### config.mk
export PLATFORM = ihp-sg13g2
export DESIGN_NAME = ring_osc_sched
export DESIGN_NICKNAME = d
export VERILOG_FILES = /design/src/rtl/ring_osc_sched_pkg.sv /design/src/rtl/ring_osc_rr_arb.sv /design/src/rtl/ring_osc_sched.sv
export SDC_FILE = /design/constraint.sdc
export NUM_CORES = 1
export LEC_CHECK = 0
export BUFFER_PORTS_ARGS = -buffer_cell sg13g2_buf_2
export CORE_ASPECT_RATIO = 0.9
export CORE_MARGIN = 20
export CORE_UTILIZATION = 38
export CTS_CLUSTER_DIAMETER = 30
export DETAILED_ROUTE_END_ITERATION = 7
export SLEW_MARGIN = 10
export SYNTH_ARGS = -nofsm -noshare
export SYNTH_HDL_FRONTEND = slang
export SYNTH_SLANG_ARGS = --single-unit
export TNS_END_PERCENT = 50
### constraint.sdc
create_clock -name clk -period 2.05 [get_ports clk]
set_clock_uncertainty 0.1 [all_clocks]
set_input_delay 0.41 -clock clk [delete_from_list [all_inputs] [get_ports clk]]
set_output_delay 0.41 -clock clk [all_outputs]
set_load 0.02 [all_outputs]
### src/rtl/ring_osc_sched_pkg.sv
// Shared types and constants for the ring-oscillator timer scheduler.
package ring_osc_sched_pkg;

    typedef enum logic [2:0] {
        StIdle,
        StArm,
        StMeasure,
        StSettle,
        StReport
    } state_e;

    localparam int unsigned TMR_OUT_W      = 8;
    localparam int unsigned FINE_W         = 6;
    localparam int unsigned SAVED_BIT      = 7;
    localparam int unsigned STROBE_BIT_IDX = 6;

endpackage

### src/rtl/ring_osc_rr_arb.sv
// Round-robin arbiter: grants the first requester at or after the pointer, wrapping.
module ring_osc_rr_arb #(
    parameter int unsigned N_REQ = 4
) (
    input  logic                     clk,
    input  logic                     rst_n,
    input  logic [N_REQ-1:0]         i_req,
    input  logic                     i_update,
    output logic [N_REQ-1:0]         o_gnt,
    output logic [$clog2(N_REQ)-1:0] o_gnt_idx,
    output logic                     o_gnt_valid
);

    localparam int unsigned IDX_W = $clog2(N_REQ);

    logic [IDX_W-1:0] r_ptr;
    logic [IDX_W-1:0] w_cand;
    logic [IDX_W-1:0] w_idx;
    logic             w_found;

    // Scan from the farthest offset down so the nearest requester is the last one kept.
    always_comb begin
        w_found = 1'b0;
        w_idx   = '0;
        w_cand  = '0;
        for (int i = N_REQ - 1; i >= 0; i--) begin
            w_cand = IDX_W'((int'(r_ptr) + i) % int'(N_REQ));
            if (i_req[w_cand]) begin
                w_found = 1'b1;
                w_idx   = w_cand;
            end
        end
    end

    always_ff @(posedge clk or negedge rst_n) begin
        if (!rst_n) begin
            r_ptr <= '0;
        end else if (i_update && w_found) begin
            r_ptr <= (w_idx == IDX_W'(N_REQ - 1)) ? '0 : w_idx + 1'b1;
        end
    end

    assign o_gnt       = w_found ? (N_REQ'(1) << w_idx) : '0;
    assign o_gnt_idx   = w_idx;
    assign o_gnt_valid = w_found;

endmodule

### src/rtl/ring_osc_sched.sv
// Shares one ring-oscillator edge timer among N_REQ channels: arbitrate, arm, measure,
// settle, and report {coarse, fine} through a valid/ready handshake.
module ring_osc_sched
    import ring_osc_sched_pkg::*;
#(
    parameter int unsigned N_REQ         = 4,
    parameter int unsigned ARM_CYCLES    = 4,
    parameter int unsigned COARSE_W      = 10,
    parameter int unsigned SETTLE_CYCLES = 3
) (
    input  logic                     clk,
    input  logic                     rst_n,
    input  logic [N_REQ-1:0]         req,
    input  logic [N_REQ-1:0]         chan_sig,
    output logic [N_REQ-1:0]         gnt,
    output logic [$clog2(N_REQ)-1:0] tmr_sel,
    output logic                     tmr_slow_clk,
    output logic                     tmr_enable,
    input  logic [TMR_OUT_W-1:0]     tmr_out,
    output logic                     res_valid,
    input  logic                     res_ready,
    output logic [$clog2(N_REQ)-1:0] res_id,
    output logic [COARSE_W-1:0]      res_coarse,
    output logic [FINE_W-1:0]        res_fine,
    output logic                     res_timeout
);

    localparam int unsigned SEL_W   = $clog2(N_REQ);
    localparam int unsigned CNT_MAX = (ARM_CYCLES > SETTLE_CYCLES) ? ARM_CYCLES : SETTLE_CYCLES;
    localparam int unsigned CNT_W   = $clog2(CNT_MAX + 1);
    localparam logic [COARSE_W-1:0] COARSE_LIMIT = '1;

    state_e               r_state, w_state_nxt;
    logic [N_REQ-1:0]     r_gnt, w_gnt_nxt;
    logic [SEL_W-1:0]     r_sel, w_sel_nxt;
    logic [CNT_W-1:0]     r_cnt, w_cnt_nxt;
    logic [COARSE_W-1:0]  r_coarse, w_coarse_nxt;
    logic                 r_timeout, w_timeout_nxt;
    logic [FINE_W-1:0]    r_fine, w_fine_nxt;

    logic                 r_sig_meta, r_sig_sync;
    logic [TMR_OUT_W-1:0] r_tmr_meta, r_tmr_sync;

    logic [N_REQ-1:0]     w_arb_gnt;
    logic [SEL_W-1:0]     w_arb_idx;
    logic                 w_arb_valid;
    logic                 w_arb_update;
    logic                 w_edge;
    logic                 w_slow_clk, w_enable, w_valid;

    ring_osc_rr_arb #(
        .N_REQ (N_REQ)
    ) u_arb (
        .clk         (clk),
        .rst_n       (rst_n),
        .i_req       (req),
        .i_update    (w_arb_update),
        .o_gnt       (w_arb_gnt),
        .o_gnt_idx   (w_arb_idx),
        .o_gnt_valid (w_arb_valid)
    );

    always_ff @(posedge clk or negedge rst_n) begin
        if (!rst_n) begin
            r_sig_meta <= 1'b0;
            r_sig_sync <= 1'b0;
            r_tmr_meta <= '0;
            r_tmr_sync <= '0;
        end else begin
            r_sig_meta <= chan_sig[r_sel];
            r_sig_sync <= r_sig_meta;
            r_tmr_meta <= tmr_out;
            r_tmr_sync <= r_tmr_meta;
        end
    end

    assign w_edge = r_sig_sync != r_tmr_sync[SAVED_BIT];

    always_comb begin
        w_state_nxt   = r_state;
        w_gnt_nxt     = r_gnt;
        w_sel_nxt     = r_sel;
        w_cnt_nxt     = r_cnt;
        w_coarse_nxt  = r_coarse;
        w_timeout_nxt = r_timeout;
        w_fine_nxt    = r_fine;
        w_arb_update  = 1'b0;
        w_slow_clk    = 1'b0;
        w_enable      = 1'b0;
        w_valid       = 1'b0;
        case (r_state)
            StIdle: begin
                if (w_arb_valid) begin
                    w_arb_update = 1'b1;
                    w_gnt_nxt    = w_arb_gnt;
                    w_sel_nxt    = w_arb_idx;
                    w_cnt_nxt    = '0;
                    w_state_nxt  = StArm;
                end
            end
            StArm: begin
                w_enable     = 1'b1;
                w_coarse_nxt = '0;
                if (r_cnt == CNT_W'(ARM_CYCLES - 1)) begin
                    w_cnt_nxt   = '0;
                    w_state_nxt = StMeasure;
                end else begin
                    w_cnt_nxt = r_cnt + 1'b1;
                end
            end
            StMeasure: begin
                w_slow_clk = 1'b1;
                w_enable   = 1'b1;
                // An edge on the limit cycle still counts as a real measurement.
                if (w_edge) begin
                    w_timeout_nxt = 1'b0;
                    w_cnt_nxt     = '0;
                    w_state_nxt   = StSettle;
                end else if (r_tmr_sync[STROBE_BIT_IDX] || (r_coarse == COARSE_LIMIT)) begin
                    w_timeout_nxt = 1'b1;
                    w_cnt_nxt     = '0;
                    w_state_nxt   = StSettle;
                end else begin
                    w_coarse_nxt = r_coarse + 1'b1;
                end
            end
            StSettle: begin
                w_slow_clk = 1'b1;
                w_enable   = !r_timeout;
                if (r_cnt == CNT_W'(SETTLE_CYCLES - 1)) begin
                    w_fine_nxt  = r_tmr_sync[FINE_W-1:0];
                    w_state_nxt = StReport;
                end else begin
                    w_cnt_nxt = r_cnt + 1'b1;
                end
            end
            StReport: begin
                w_valid = 1'b1;
                if (res_ready) begin
                    w_gnt_nxt   = '0;
                    w_state_nxt = StIdle;
                end
            end
            default: w_state_nxt = StIdle;
        endcase
    end

    always_ff @(posedge clk or negedge rst_n) begin
        if (!rst_n) begin
            r_state   <= StIdle;
            r_gnt     <= '0;
            r_sel     <= '0;
            r_cnt     <= '0;
            r_coarse  <= '0;
            r_timeout <= 1'b0;
            r_fine    <= '0;
        end else begin
            r_state   <= w_state_nxt;
            r_gnt     <= w_gnt_nxt;
            r_sel     <= w_sel_nxt;
            r_cnt     <= w_cnt_nxt;
            r_coarse  <= w_coarse_nxt;
            r_timeout <= w_timeout_nxt;
            r_fine    <= w_fine_nxt;
        end
    end

    // Timer controls decode straight from state so reset forces the latch phase at once.
    assign gnt          = r_gnt;
    assign tmr_sel      = r_sel;
    assign tmr_slow_clk = w_slow_clk;
    assign tmr_enable   = w_enable;
    assign res_valid    = w_valid;
    assign res_id       = r_sel;
    assign res_coarse   = r_coarse;
    assign res_fine     = r_fine;
    assign res_timeout  = r_timeout;

endmodule

==> results of run 1 <==
layer usage:
metal | vias to the layer above | wire (um)
Metal2 | 730 | 3450
Metal4 | 0 | 173
Metal5 | - | 0
Metal1 | 894 | -
Metal3 | 43 | 3410
where the power goes:
part	switching, mW	total [mW]	internal (mW)
Sequential	0.108	1.70	1.59
Clock	0.219	0.391	0.172
Combinational	0.414	0.724	0.310
worst min-delay path by stage:
stage                              end  slack [ns]  depth (start not counted)
6_report       r_tmr_sync[1]$_DFF_PN0_         0.1                          0
2_1_floorplan     r_sig_sync$_DFF_PN0_        0.08                          0
4_1_cts        r_tmr_sync[5]$_DFF_PN0_         0.1                          0
3_3_place_gp   r_tmr_sync[0]$_DFF_PN0_        0.08                          0
5_1_grt        r_tmr_sync[5]$_DFF_PN0_         0.1                          0
3_5_place_dp   r_tmr_sync[1]$_DFF_PN0_        0.08                          0
synthesized netlist by cell type:
cell type,instances
sg13g2_nor4_1,6
sg13g2_nor3_1,10
sg13g2_dfrbpq_1,49
sg13g2_or3_1,1
sg13g2_nand4_1,3
sg13g2_and3_1,1
sg13g2_nand2b_1,7
sg13g2_xor2_1,3
sg13g2_a21o_1,8
sg13g2_nor2b_1,5
sg13g2_and2_1,4
sg13g2_nand2_2,1
sg13g2_nor2_1,14
sg13g2_o21ai_1,19
sg13g2_nand3_1,6
sg13g2_a21oi_2,1
sg13g2_nor3_2,1
sg13g2_mux4_1,1
sg13g2_mux2_1,9
sg13g2_nor2_2,1
sg13g2_a221oi_1,1
sg13g2_buf_1,8
sg13g2_xnor2_1,1
sg13g2_nand3b_1,1
sg13g2_a22oi_1,5
sg13g2_nor4_2,2
sg13g2_a21oi_1,4
sg13g2_nand2_1,19
sg13g2_or2_1,2
sg13g2_or4_1,1
sg13g2_inv_1,12
placed cells by master, fill, tap and decap left out:
master and instances:
sg13g2_a21o_1 8, sg13g2_a21oi_1 4, sg13g2_a21oi_2 1, sg13g2_a221oi_1 1
sg13g2_a22oi_1 5, sg13g2_and2_1 4, sg13g2_and3_1 1, sg13g2_buf_1 17
sg13g2_buf_2 46, sg13g2_buf_4 9, sg13g2_dfrbpq_1 49, sg13g2_inv_1 19
sg13g2_mux2_1 9, sg13g2_mux4_1 1, sg13g2_nand2_1 19, sg13g2_nand2_2 1
sg13g2_nand2b_1 7, sg13g2_nand3_1 6, sg13g2_nand3b_1 1, sg13g2_nand4_1 3
sg13g2_nor2_1 14, sg13g2_nor2_2 1, sg13g2_nor2b_1 5, sg13g2_nor3_1 10
sg13g2_nor3_2 1, sg13g2_nor4_1 6, sg13g2_nor4_2 2, sg13g2_o21ai_1 19
sg13g2_or2_1 2, sg13g2_or3_1 1, sg13g2_or4_1 1, sg13g2_xnor2_1 1
sg13g2_xor2_1 3
area by class of cell:
cell class,count,area [um2]
repair buffers,63,541
fillers,576,5100
inverters,12,65.3
clock inverters,7,38.1
multi-input cells,137,1430
flip-flops and latches,49,2400
clock buffers,9,131
cells by family after synthesis:
kind of cell | count (synthesis) | share of synthesized area, %
xor gates and xnor gates | 4 | 1.47
buffers and inverters | 20 | 3.12
muxes | 10 | 5.09
AOI/OAI and AO/OA | 38 | 9.95
DFF | 49 | 60.7
and+or+nand+nor | 85 | 19.7
flip-flops by register name (all words and copies together), names as in the netlist:
register,cells
gnt,4
r_cnt,3
r_sig_meta,1
r_sig_sync,1
r_state,3
r_tmr_meta,8
r_tmr_sync,8
res_coarse,10
res_fine,6
res_id,2
res_timeout,1
u_arb.r_ptr,2
through the flow:
stage | hold slack (ns) | area, um2
2_1_floorplan | 0.0836 | 3960
3_3_place_gp | 0.0837 | 4440
3_5_place_dp | 0.0842 | 4440
4_1_cts | 0.0952 | 4610
5_1_grt | 0.0962 | 4610
6_report | 0.0957 | 4610
worst reg2reg max path: cells and delay by family (launching register included):
kind	cells	stage delay, ns
multiplexers	1	0.21
AND/OR/NAND/NOR	2	0.34
buffers and inverters	2	0.39
flip-flops	1	0.22
==> metrics.sh, run 1 <==
EFFECTIVE_UTILIZATION_AT_FLOORPLAN_PCT=40.8
WORST-PATH-MAX-FANOUT=8
SYNTH_FP_NETS=225
DRV_FANOUT=0
HOLD_VIOL=0
NETLIST_INSTANCES=206
FIN_UTIL_PCT=47.5
SYNTHESIS_TO_LAYOUT_AREA_GROWTH_PCT=16.5
HPWLAFTERDP_UM=5330
ROUTED_WIRE_LENGTH_PER_INSTANCE_UM=25.4
GRT_UTIL_METAL3_PCT=8.91
UNREPAIRED_SETUP_ENDPOINTS_AFTER_GLOBAL_ROUTING='no'
DIE_Y_UM=137
VDD.IR_DROP.WORST_V=0.00395
MOST_HEAVILY_USED_METAL_LAYER_IN_GLOBAL_ROUTING='Metal2'
CELLS_ALONG_THE_CRITICAL_PATH='buf_1 > nor2_1 > nor3_1 > buf_2'
TAP-CELL-COUNT=0
TOTAL_LEAKAGE_POWER_nW=341
AGGREGATE_ROUTED_WIRE_LENGTH_UM=7040
CRIT_START_CATEGORY='flop'
SETUP_TNS_NS=0
CRITICAL-PATH-TOP-DELAY-FAMILY='buffers and inverters'
DRT-PASS1-ITER-COUNT=4
DETAILROUTE.VIA_COUNT=1667
TIMING.REG2REG.SETUP_SLACK_NS=0.68
DETAIL-ROUTE-ANTENNA-NETS=0
HP-START='r_tmr_meta[1]$_DFF_PN0_'
ARRIVAL_TIME_AT_THE_WORST_ENDPOINT_NS=1.14
WORST_SLACK_NS=0.396
GLOBALROUTEMETAL4UTIL_PCT=0.0446
CLOCK.FMAX_GHz=0.605
FF2FF_PATH_DEPTH=5
MIN-DELAY-PATH-CLASS='reg2reg'
TRITONCTS='built'
SYNTH_CELL_TYPES=31
PLACED_INSTANCE_COUNT=261
WORSTSKEWPAIRLATENCY_NS=0.24
SYNTH_TOP_AREA_SHARE_PCT=60.7
REQUIRED_NS=1.54
ANTENNA_FOUND_INITIAL=0
DRIVE_ABOVE_1_SHARE_PCT=22.0
DIE_WIDTH_UM=148
GRT_START_MAX_NET_PINS=9
ENDPOINT='tmr_enable'
GRT_OVERFLOW=0
MAX_SLEW.WORST_PIN.SLEW_NS=0.411
FINAL-SETUP-VIOL-COUNT=0
MAXSLEWVIOLCOUNT=0
WORSTREG2REGEND='res_fine[2]$_DFFE_PN0P_'
DETAIL_ROUTE.DRC_VIOLATIONS=0
FINALPOWER_mW=2.81
HOLDBUFCOUNTCTS=0
ROW_COUNT=24
END_KIND='output port'
CTS.PATH.MAX_BUFFERS=2
CLOCK_H_TREE_LEVELS=3
YS_SEQ_ELEMENTS=49
ROUTABILITYCONGESTION=0.544
WORST-SETUP-PATH-TYPE='reg2out'
CLKSLEWWORSTSETUPHOLDPATHS_NS=0.05
GRT_PASS1_VIAS=1710
INSTANCES_NO_FILL=277
CRITICAL_PATH.MAX_STAGE_DELAY_NS=0.26
YOSYSWARNINGS=1
PLACE_WORST_SETUP_SLACK_NS=0.542
ROUTED_VIA_DENSITY=6.02
TRITONCTS_BUFFER_COUNT=9
SYN_AVG_CELL_AREA_UM2=19.2
DRT-INITIAL-DRC-COUNT=131
PERIOD_MINUS_SLACK_NS=1.65
CTS_POST_SETUP_BUFFERS_INSERTED=0
ANTENNA_CELLS=0
SYNTH_SEQUENTIAL_AREA_RATIO_PCT=60.7
CTS-RESIZED-GATES=0
WORST-PATH-BUF-INV=2
GRT_PASS1_WL_UM=11000
SYNTH_TOP_AREA_CELL='sg13g2_dfrbpq_1'
CRITICAL_PATH.SLOWEST_CELL='sg13g2_dfrbpq_1'
CRIT_START='r_state[1]$_DFFE_PN0P_'
CORE_AREA_MM2=0.00971
FINAL.PERIOD_UTILIZATION_PCT=80.7
NUMBER_OF_LOGIC_STAGES_ON_THE_CRITICAL_PATH_INCLUDING_BUFFERING=4
FIN_NETS=291
CLOCK-SINKS=49
MAXCAPVIOLATIONS=0
CTS_ROOT_BUF='sg13g2_buf_4'
POST_SYNTH_MAIN_AREA_CONTRIBUTORS='sg13g2_dfrbpq_1 61%, sg13g2_o21ai_1 4.4%, sg13g2_mux2_1 4.1%'
FP.DIEAREA_MM2=0.0202
GLOBAL_ROUTE_USAGE_OVER_ALL_LAYERS_PCT=4.96
STATUS='complete, no violations'
IO_PINS=47
SYN_AREA_MM2=0.00396
SLEW-LIMIT-HEADROOM_PCT=83.6
POWER_DENSITY_mW_PER_MM2=610
R2R_START='r_state[0]$_DFFE_PN0P_'
IO_BUFFER_COUNT=46
USE_METAL2_PCT=11.1
(Power assumes the default switching activity.)
==> inputs of run 2 (changes only) <==
Clock period 2.05 ns to 1.7 ns, I/O delays scaled along.
==> metrics.sh, run 2 (synthesis results as in run 1) <==
STATUS='complete, no violations'
ROUTED_VIA_DENSITY=5.90
EFFECTIVE_UTILIZATION_AT_FLOORPLAN_PCT=40.8
HP-START='tmr_out[5]'
POWER.SWITCHING_uW=885
TRITONCTS_BUFFER_COUNT=9
DRV_FANOUT=0
CLOCK_H_TREE_LEVELS=3
MAX_SLEW.WORST_PIN.SLEW_NS=0.395
WORSTSKEWPAIRLATENCY_NS=0.24
SETUP_TNS_NS=0
END_KIND='output port'
HPWLAFTERDP_UM=5340
IO_PINS=47
PERIOD_MINUS_SLACK_NS=1.57
GLOBAL_ROUTE_USAGE_OVER_ALL_LAYERS_PCT=4.83
FINAL.PERIOD_UTILIZATION_PCT=92.6
FILLCELLCOUNT=574
DIE_Y_UM=137
GRT_OVERFLOW=0
NETSWITCHINGFRACTION_PCT=26.2
FINAL-SETUP-VIOL-COUNT=0
CTS_POST_SETUP_BUFFERS_INSERTED=0
MOST_COMMON_CELL_AFTER_LAYOUT_FILL_AND_TAPS_ASIDE='sg13g2_dfrbpq_1'
DRIVE_ABOVE_1_SHARE_PCT=22.9
POWER_FRAC_SEQ_PCT=60.5
CELLINTERNALPOWER_mW=2.49
HOLD-PATH-CELL-COUNT=1
HOLDBUFCOUNTCTS=0
UNREPAIRED_SETUP_ENDPOINTS_AFTER_GLOBAL_ROUTING='no'
FF2FF_PATH_DEPTH=5
CRIT_START='r_state[0]$_DFFE_PN0P_'
DETAIL-ROUTE-ANTENNA-NETS=0
GRT_PASS1_WL_UM=11000
CTS_ROOT_BUF='sg13g2_buf_4'
TRITONCTS='built'
VDD.IR_DROP.WORST_V=0.00525
DETAIL_ROUTE.DRC_VIOLATIONS=0
SYNTHESIS_TO_LAYOUT_AREA_GROWTH_PCT=16.2
CTS-RESIZED-GATES=0
WORST-PATH-MAX-FANOUT=8
MOST_USED_CELLS_IN_THE_LAYOUT_EXCLUDING_FILL_AND_TAP_CELLS='49 x sg13g2_dfrbpq_1, 48 x sg13g2_buf_2, 19 x sg13g2_inv_1, 19 x sg13g2_o21ai_1, 19 x sg13g2_nand2_1'
AGGREGATE_ROUTED_WIRE_LENGTH_UM=7040
GRT_PASS1_VIAS=1725
R2R_START='res_coarse[3]$_DFFE_PN0P_'
SLEW-LIMIT-HEADROOM_PCT=84.2
MAXCAPVIOLATIONS=0
LARGEST_REGISTER_FFS=10
ROW_COUNT=24
CLOCK.FMAX_GHz=0.635
ANTENNA_CELLS=0
DIE_WIDTH_UM=148
CLKSLEWWORSTSETUPHOLDPATHS_NS=0.05
REQUIRED_NS=1.26
IO_BUFFER_COUNT=46
CTS.PATH.MAX_BUFFERS=2
FIN_WORST_HOLD_SLACK_NS=0.0896
PART_OF_THE_POWER_IN_THE_CLOCK_NETWORK_PCT=13.7
TIMING.HOLD.WORST_ENDPOINT='r_tmr_meta[5]$_DFF_PN0_'
TIMING.REG2REG.SETUP_SLACK_NS=0.30
DRT-PASS1-ITER-COUNT=4
MIN-DELAY-PATH-CLASS='in2reg'
TOTAL_LEAKAGE_POWER_nW=341
CRIT_START_CATEGORY='flop'
TAP-CELL-COUNT=0
FIN_NETS=289
ANTENNA_FOUND_INITIAL=0
MAXSLEWVIOLCOUNT=0
WORSTREG2REGEND='r_cnt[0]$_DFFE_PN0P_'
POWER_DENSITY_mW_PER_MM2=735
ROUTABILITYCONGESTION=0.545
WORST-SETUP-PATH-TYPE='reg2out'
DETAILROUTE.VIA_COUNT=1622
CORE_AREA_MM2=0.00971
PWR-SHARE-COMB_PCT=25.8
ROUTED_WIRE_LENGTH_PER_INSTANCE_UM=25.6
HOLD_VIOL=0
DRT-INITIAL-DRC-COUNT=125
GRT_START_MAX_NET_PINS=9
FP.DIEAREA_MM2=0.0202
ARRIVAL_TIME_AT_THE_WORST_ENDPOINT_NS=1.13
CLOCK-SINKS=49
-- run 2: cell count changes in the layout (fill, tap and decap cells not counted), sizes merged --
cell and delta:
buf -2
-- run 2: per-layer routing --
| metal | GRT usage (%) | part of all wire, % | vias up | wire, um |
|---|---|---|---|---|
| Metal5 | 0 | 0.071 | - | 5 |
| Metal4 | 0 | 1.0 | 2 | 71 |
| Metal3 | 8.33 | 48 | 21 | 3360 |
| Metal2 | 11.3 | 51 | 712 | 3600 |
| Metal1 | - | - | 887 | - |
-- run 2: how the worst max path moves through the flow --
| stage | end | slack, ns |
|---|---|---|
| final | tmr_enable | 0.13 |
| after global routing | tmr_enable | 0.006 |
| after CTS | tmr_enable | 0.09 |
| after detailed placement | u_arb.r_ptr[1]$_DFFE_PN0P_ | 0.26 |
| after global placement | r_cnt[0]$_DFFE_PN0P_ | 0.31 |
| after floorplan | r_cnt[0]$_DFFE_PN0P_ | 0.44 |
-- run 2: per-stage QoR --
step	setup slack [ns]	cells	instance area (um2)	utilization, %	power, mW
6_report	0.126	275	4600	47.3	3.38
5_1_grt	0.00610	275	4600	47.3	3.56
4_1_cts	0.0944	275	4600	47.3	3.42
3_5_place_dp	0.263	259	4430	45.6	2.95
3_3_place_gp	0.310	259	4430	45.6	2.94
2_1_floorplan	0.444	206	3960	-	2.62
-- run 2: power groups by stage --
stage | Clock, mW | Combinational [mW] | Sequential, mW
2_1_floorplan | 0 | 0.503 | 2.12
3_3_place_gp | 0 | 0.869 | 2.07
3_5_place_dp | 0 | 0.883 | 2.07
4_1_cts | 0.482 | 0.885 | 2.05
5_1_grt | 0.521 | 0.966 | 2.07
6_report | 0.462 | 0.872 | 2.05
-- run 2: final cells by class --
cell class,count,area [um2],area share [%]
multi-input cells,137,1430,31.2
clock inverters,7,38.1,0.829
clock buffers,9,131,2.84
repair buffers,61,530,11.5
flip-flops and latches,49,2400,52.2
inverters,12,65.3,1.42
-- run 2: critical path, cell delays in order (launching register included) --
cell and delay [ns]:
sg13g2_dfrbpq_1 0.27, sg13g2_buf_1 0.21, sg13g2_nor2_1 0.14, sg13g2_nor3_1 0.14, sg13g2_buf_2 0.13
==> inputs of run 3 (changes only) <==
Settings changed: BUFFER_PORTS_ARGS -buffer_cell sg13g2_buf_2 to unset, DONT_BUFFER_PORTS set to 1, SKIP_CTS_REPAIR_TIMING set to 1.
==> metrics.sh, run 3 (synthesis results as in run 1) <==
CRITICAL-PATH-TOP-DELAY-FAMILY='simple AND/OR/NAND/NOR gates'
ROUTED_VIA_DENSITY=6.56
AGGREGATE_ROUTED_WIRE_LENGTH_UM=6280
CLOCK_H_TREE_LEVELS=3
TOTAL_LEAKAGE_POWER_nW=367
WORST-PATH-BUF-INV=1
ANTENNA_CELLS=0
ANTENNA_FOUND_INITIAL=0
MAXSLEWVIOLCOUNT=0
CLOCK.FMAX_GHz=0.686
PWR-SHARE-COMB_PCT=18.3
FIN_NETS=240
HP-START='tmr_out[0]'
CORE_AREA_MM2=0.00971
FILLCELLCOUNT=566
ROUTED_WIRE_LENGTH_PER_INSTANCE_UM=27.8
WORST-SETUP-PATH-TYPE='reg2out'
GRT_PASS1_WL_UM=9820
FP.DIEAREA_MM2=0.0202
IO_PINS=47
REQUIRED_NS=1.26
GRT_PASS1_VIAS=1495
DRT-INITIAL-DRC-COUNT=101
CLKSLEWWORSTSETUPHOLDPATHS_NS=0.05
GRT_START_MAX_NET_PINS=50
HOLD_VIOL=0
FF2FF_PATH_DEPTH=5
MAX_SLEW.WORST_PIN.SLEW_NS=0.433
CLOCK-SINKS=49
NUMBER_OF_LOGIC_STAGES_ON_THE_CRITICAL_PATH_INCLUDING_BUFFERING=3
FIN_WORST_HOLD_SLACK_NS=0.0349
ARRIVAL_TIME_AT_THE_WORST_ENDPOINT_NS=1.02
TRITONCTS_BUFFER_COUNT=9
POWER_FRAC_SEQ_PCT=67.3
MOST_COMMON_CELL_AFTER_LAYOUT_FILL_AND_TAPS_ASIDE='sg13g2_dfrbpq_1'
SYNTHESIS_TO_LAYOUT_AREA_GROWTH_PCT=5.46
FINAL-SETUP-VIOL-COUNT=0
CTS.PATH.MAX_BUFFERS=2
DIE_WIDTH_UM=148
HOLD-PATH-CELL-COUNT=0
DETAIL-ROUTE-ANTENNA-NETS=0
TRITONCTS='built'
WORST-PATH-MAX-FANOUT=7
GRT_OVERFLOW=0
MOST_USED_CELLS_IN_THE_LAYOUT_EXCLUDING_FILL_AND_TAP_CELLS='49 x sg13g2_dfrbpq_1, 19 x sg13g2_inv_1, 19 x sg13g2_o21ai_1, 19 x sg13g2_nand2_1, 14 x sg13g2_nor2_1'
PART_OF_THE_POWER_IN_THE_CLOCK_NETWORK_PCT=14.4
CELLINTERNALPOWER_mW=2.39
UNREPAIRED_SETUP_ENDPOINTS_AFTER_GLOBAL_ROUTING='no'
TIMING.HOLD.WORST_ENDPOINT='r_tmr_meta[0]$_DFF_PN0_'
DIE_Y_UM=137
WORSTSKEWPAIRLATENCY_NS=0.23
MIN-DELAY-PATH-CLASS='in2reg'
WORSTREG2REGEND='r_cnt[0]$_DFFE_PN0P_'
SETUP_TNS_NS=0
MAXCAPVIOLATIONS=0
POWER.SWITCHING_uW=828
FINAL.PERIOD_UTILIZATION_PCT=85.7
IO_BUFFER_COUNT=0
R2R_START='res_coarse[3]$_DFFE_PN0P_'
TAP-CELL-COUNT=0
TIMING.REG2REG.SETUP_SLACK_NS=0.26
POWER_DENSITY_mW_PER_MM2=772
LARGEST_REGISTER_FFS=10
DETAILROUTE.VIA_COUNT=1482
DRV_FANOUT=0
CTS_ROOT_BUF='sg13g2_buf_4'
CRITICAL_PATH.SLOWEST_CELL='sg13g2_nor3_1'
VDD.IR_DROP.WORST_V=0.00649
CRITICAL_PATH.MAX_STAGE_DELAY_NS=0.30
GLOBAL_ROUTE_USAGE_OVER_ALL_LAYERS_PCT=4.40
ROW_COUNT=24
DRIVE_ABOVE_1_SHARE_PCT=6.64
CRIT_START_CATEGORY='flop'
ROUTABILITYCONGESTION=0.531
STATUS='complete, no violations'
PERIOD_MINUS_SLACK_NS=1.46
NETSWITCHINGFRACTION_PCT=25.7
CELLS_ALONG_THE_CRITICAL_PATH='buf_1 > and3_1 > nor3_1'
DETAIL_ROUTE.DRC_VIOLATIONS=0
EFFECTIVE_UTILIZATION_AT_FLOORPLAN_PCT=40.8
SLEW-LIMIT-HEADROOM_PCT=82.7
END_KIND='output port'
HPWLAFTERDP_UM=4620
DRT-PASS1-ITER-COUNT=4
run 3: cell types whose count changed in the layout (fill, tap and decap cells not counted):
cell / previous run / this run
sg13g2_buf_2: 48 / 0
sg13g2_buf_1: 13 / 10
sg13g2_dlygate4sd3_1: 0 / 2
run 3: worst max path at each step:
stage                              start                   end
2_1_floorplan  res_coarse[4]$_DFFE_PN0P_  r_cnt[0]$_DFFE_PN0P_
3_3_place_gp   res_coarse[3]$_DFFE_PN0P_  r_cnt[0]$_DFFE_PN0P_
3_5_place_dp   res_coarse[3]$_DFFE_PN0P_  r_cnt[0]$_DFFE_PN0P_
4_1_cts           r_state[0]$_DFFE_PN0P_            tmr_enable
5_1_grt           r_state[0]$_DFFE_PN0P_            tmr_enable
6_report          r_state[0]$_DFFE_PN0P_            tmr_enable
run 3: metrics by stage:
| step | utilization [%] | worst slack (ns) | instances | power [mW] | area [um2] |
|---|---|---|---|---|---|
| finish | 43.0 | 0.242 | 226 | 3.22 | 4170 |
| global route | 43.0 | 0.147 | 226 | 3.38 | 4170 |
| CTS | 42.6 | 0.208 | 224 | 3.25 | 4140 |
| detailed placement | 40.9 | 0.285 | 208 | 2.79 | 3970 |
| global placement | 40.9 | 0.306 | 208 | 2.78 | 3970 |
| floorplan | - | 0.444 | 206 | 2.62 | 3960 |
run 3: final cells by class:
type / instances / area [um2] / area share, %
multi-input cells: 137 / 1430 / 34.3
clock inverters: 7 / 38.1 / 0.913
inverters: 12 / 65.3 / 1.57
repair buffers: 12 / 105 / 2.52
flip-flops and latches: 49 / 2400 / 57.5
clock buffers: 9 / 131 / 3.13
run 3: worst reg2reg max path: cells and delay by family (launching register included):
kind | cells | stage delay (ns)
compound gates | 1 | 0.13
simple gates | 3 | 0.62
mux | 1 | 0.17
flops | 1 | 0.31
run 3: per-layer routing:
layer,routed length (um),up-vias,GRT usage [%]
Metal5,0,-,0
Metal3,3220,31,7.98
Metal1,-,790,-
Metal4,91,0,0
Metal2,2970,661,9.77
run 3: power by group through the flow:
stage / registers, mW / clock network [mW] / logic (mW)
3_3_place_gp: 2.20 / 0 / 0.582
5_1_grt: 2.21 / 0.517 / 0.661
4_1_cts: 2.18 / 0.478 / 0.590
3_5_place_dp: 2.20 / 0 / 0.587
6_report: 2.17 / 0.464 / 0.589
2_1_floorplan: 2.12 / 0 / 0.503
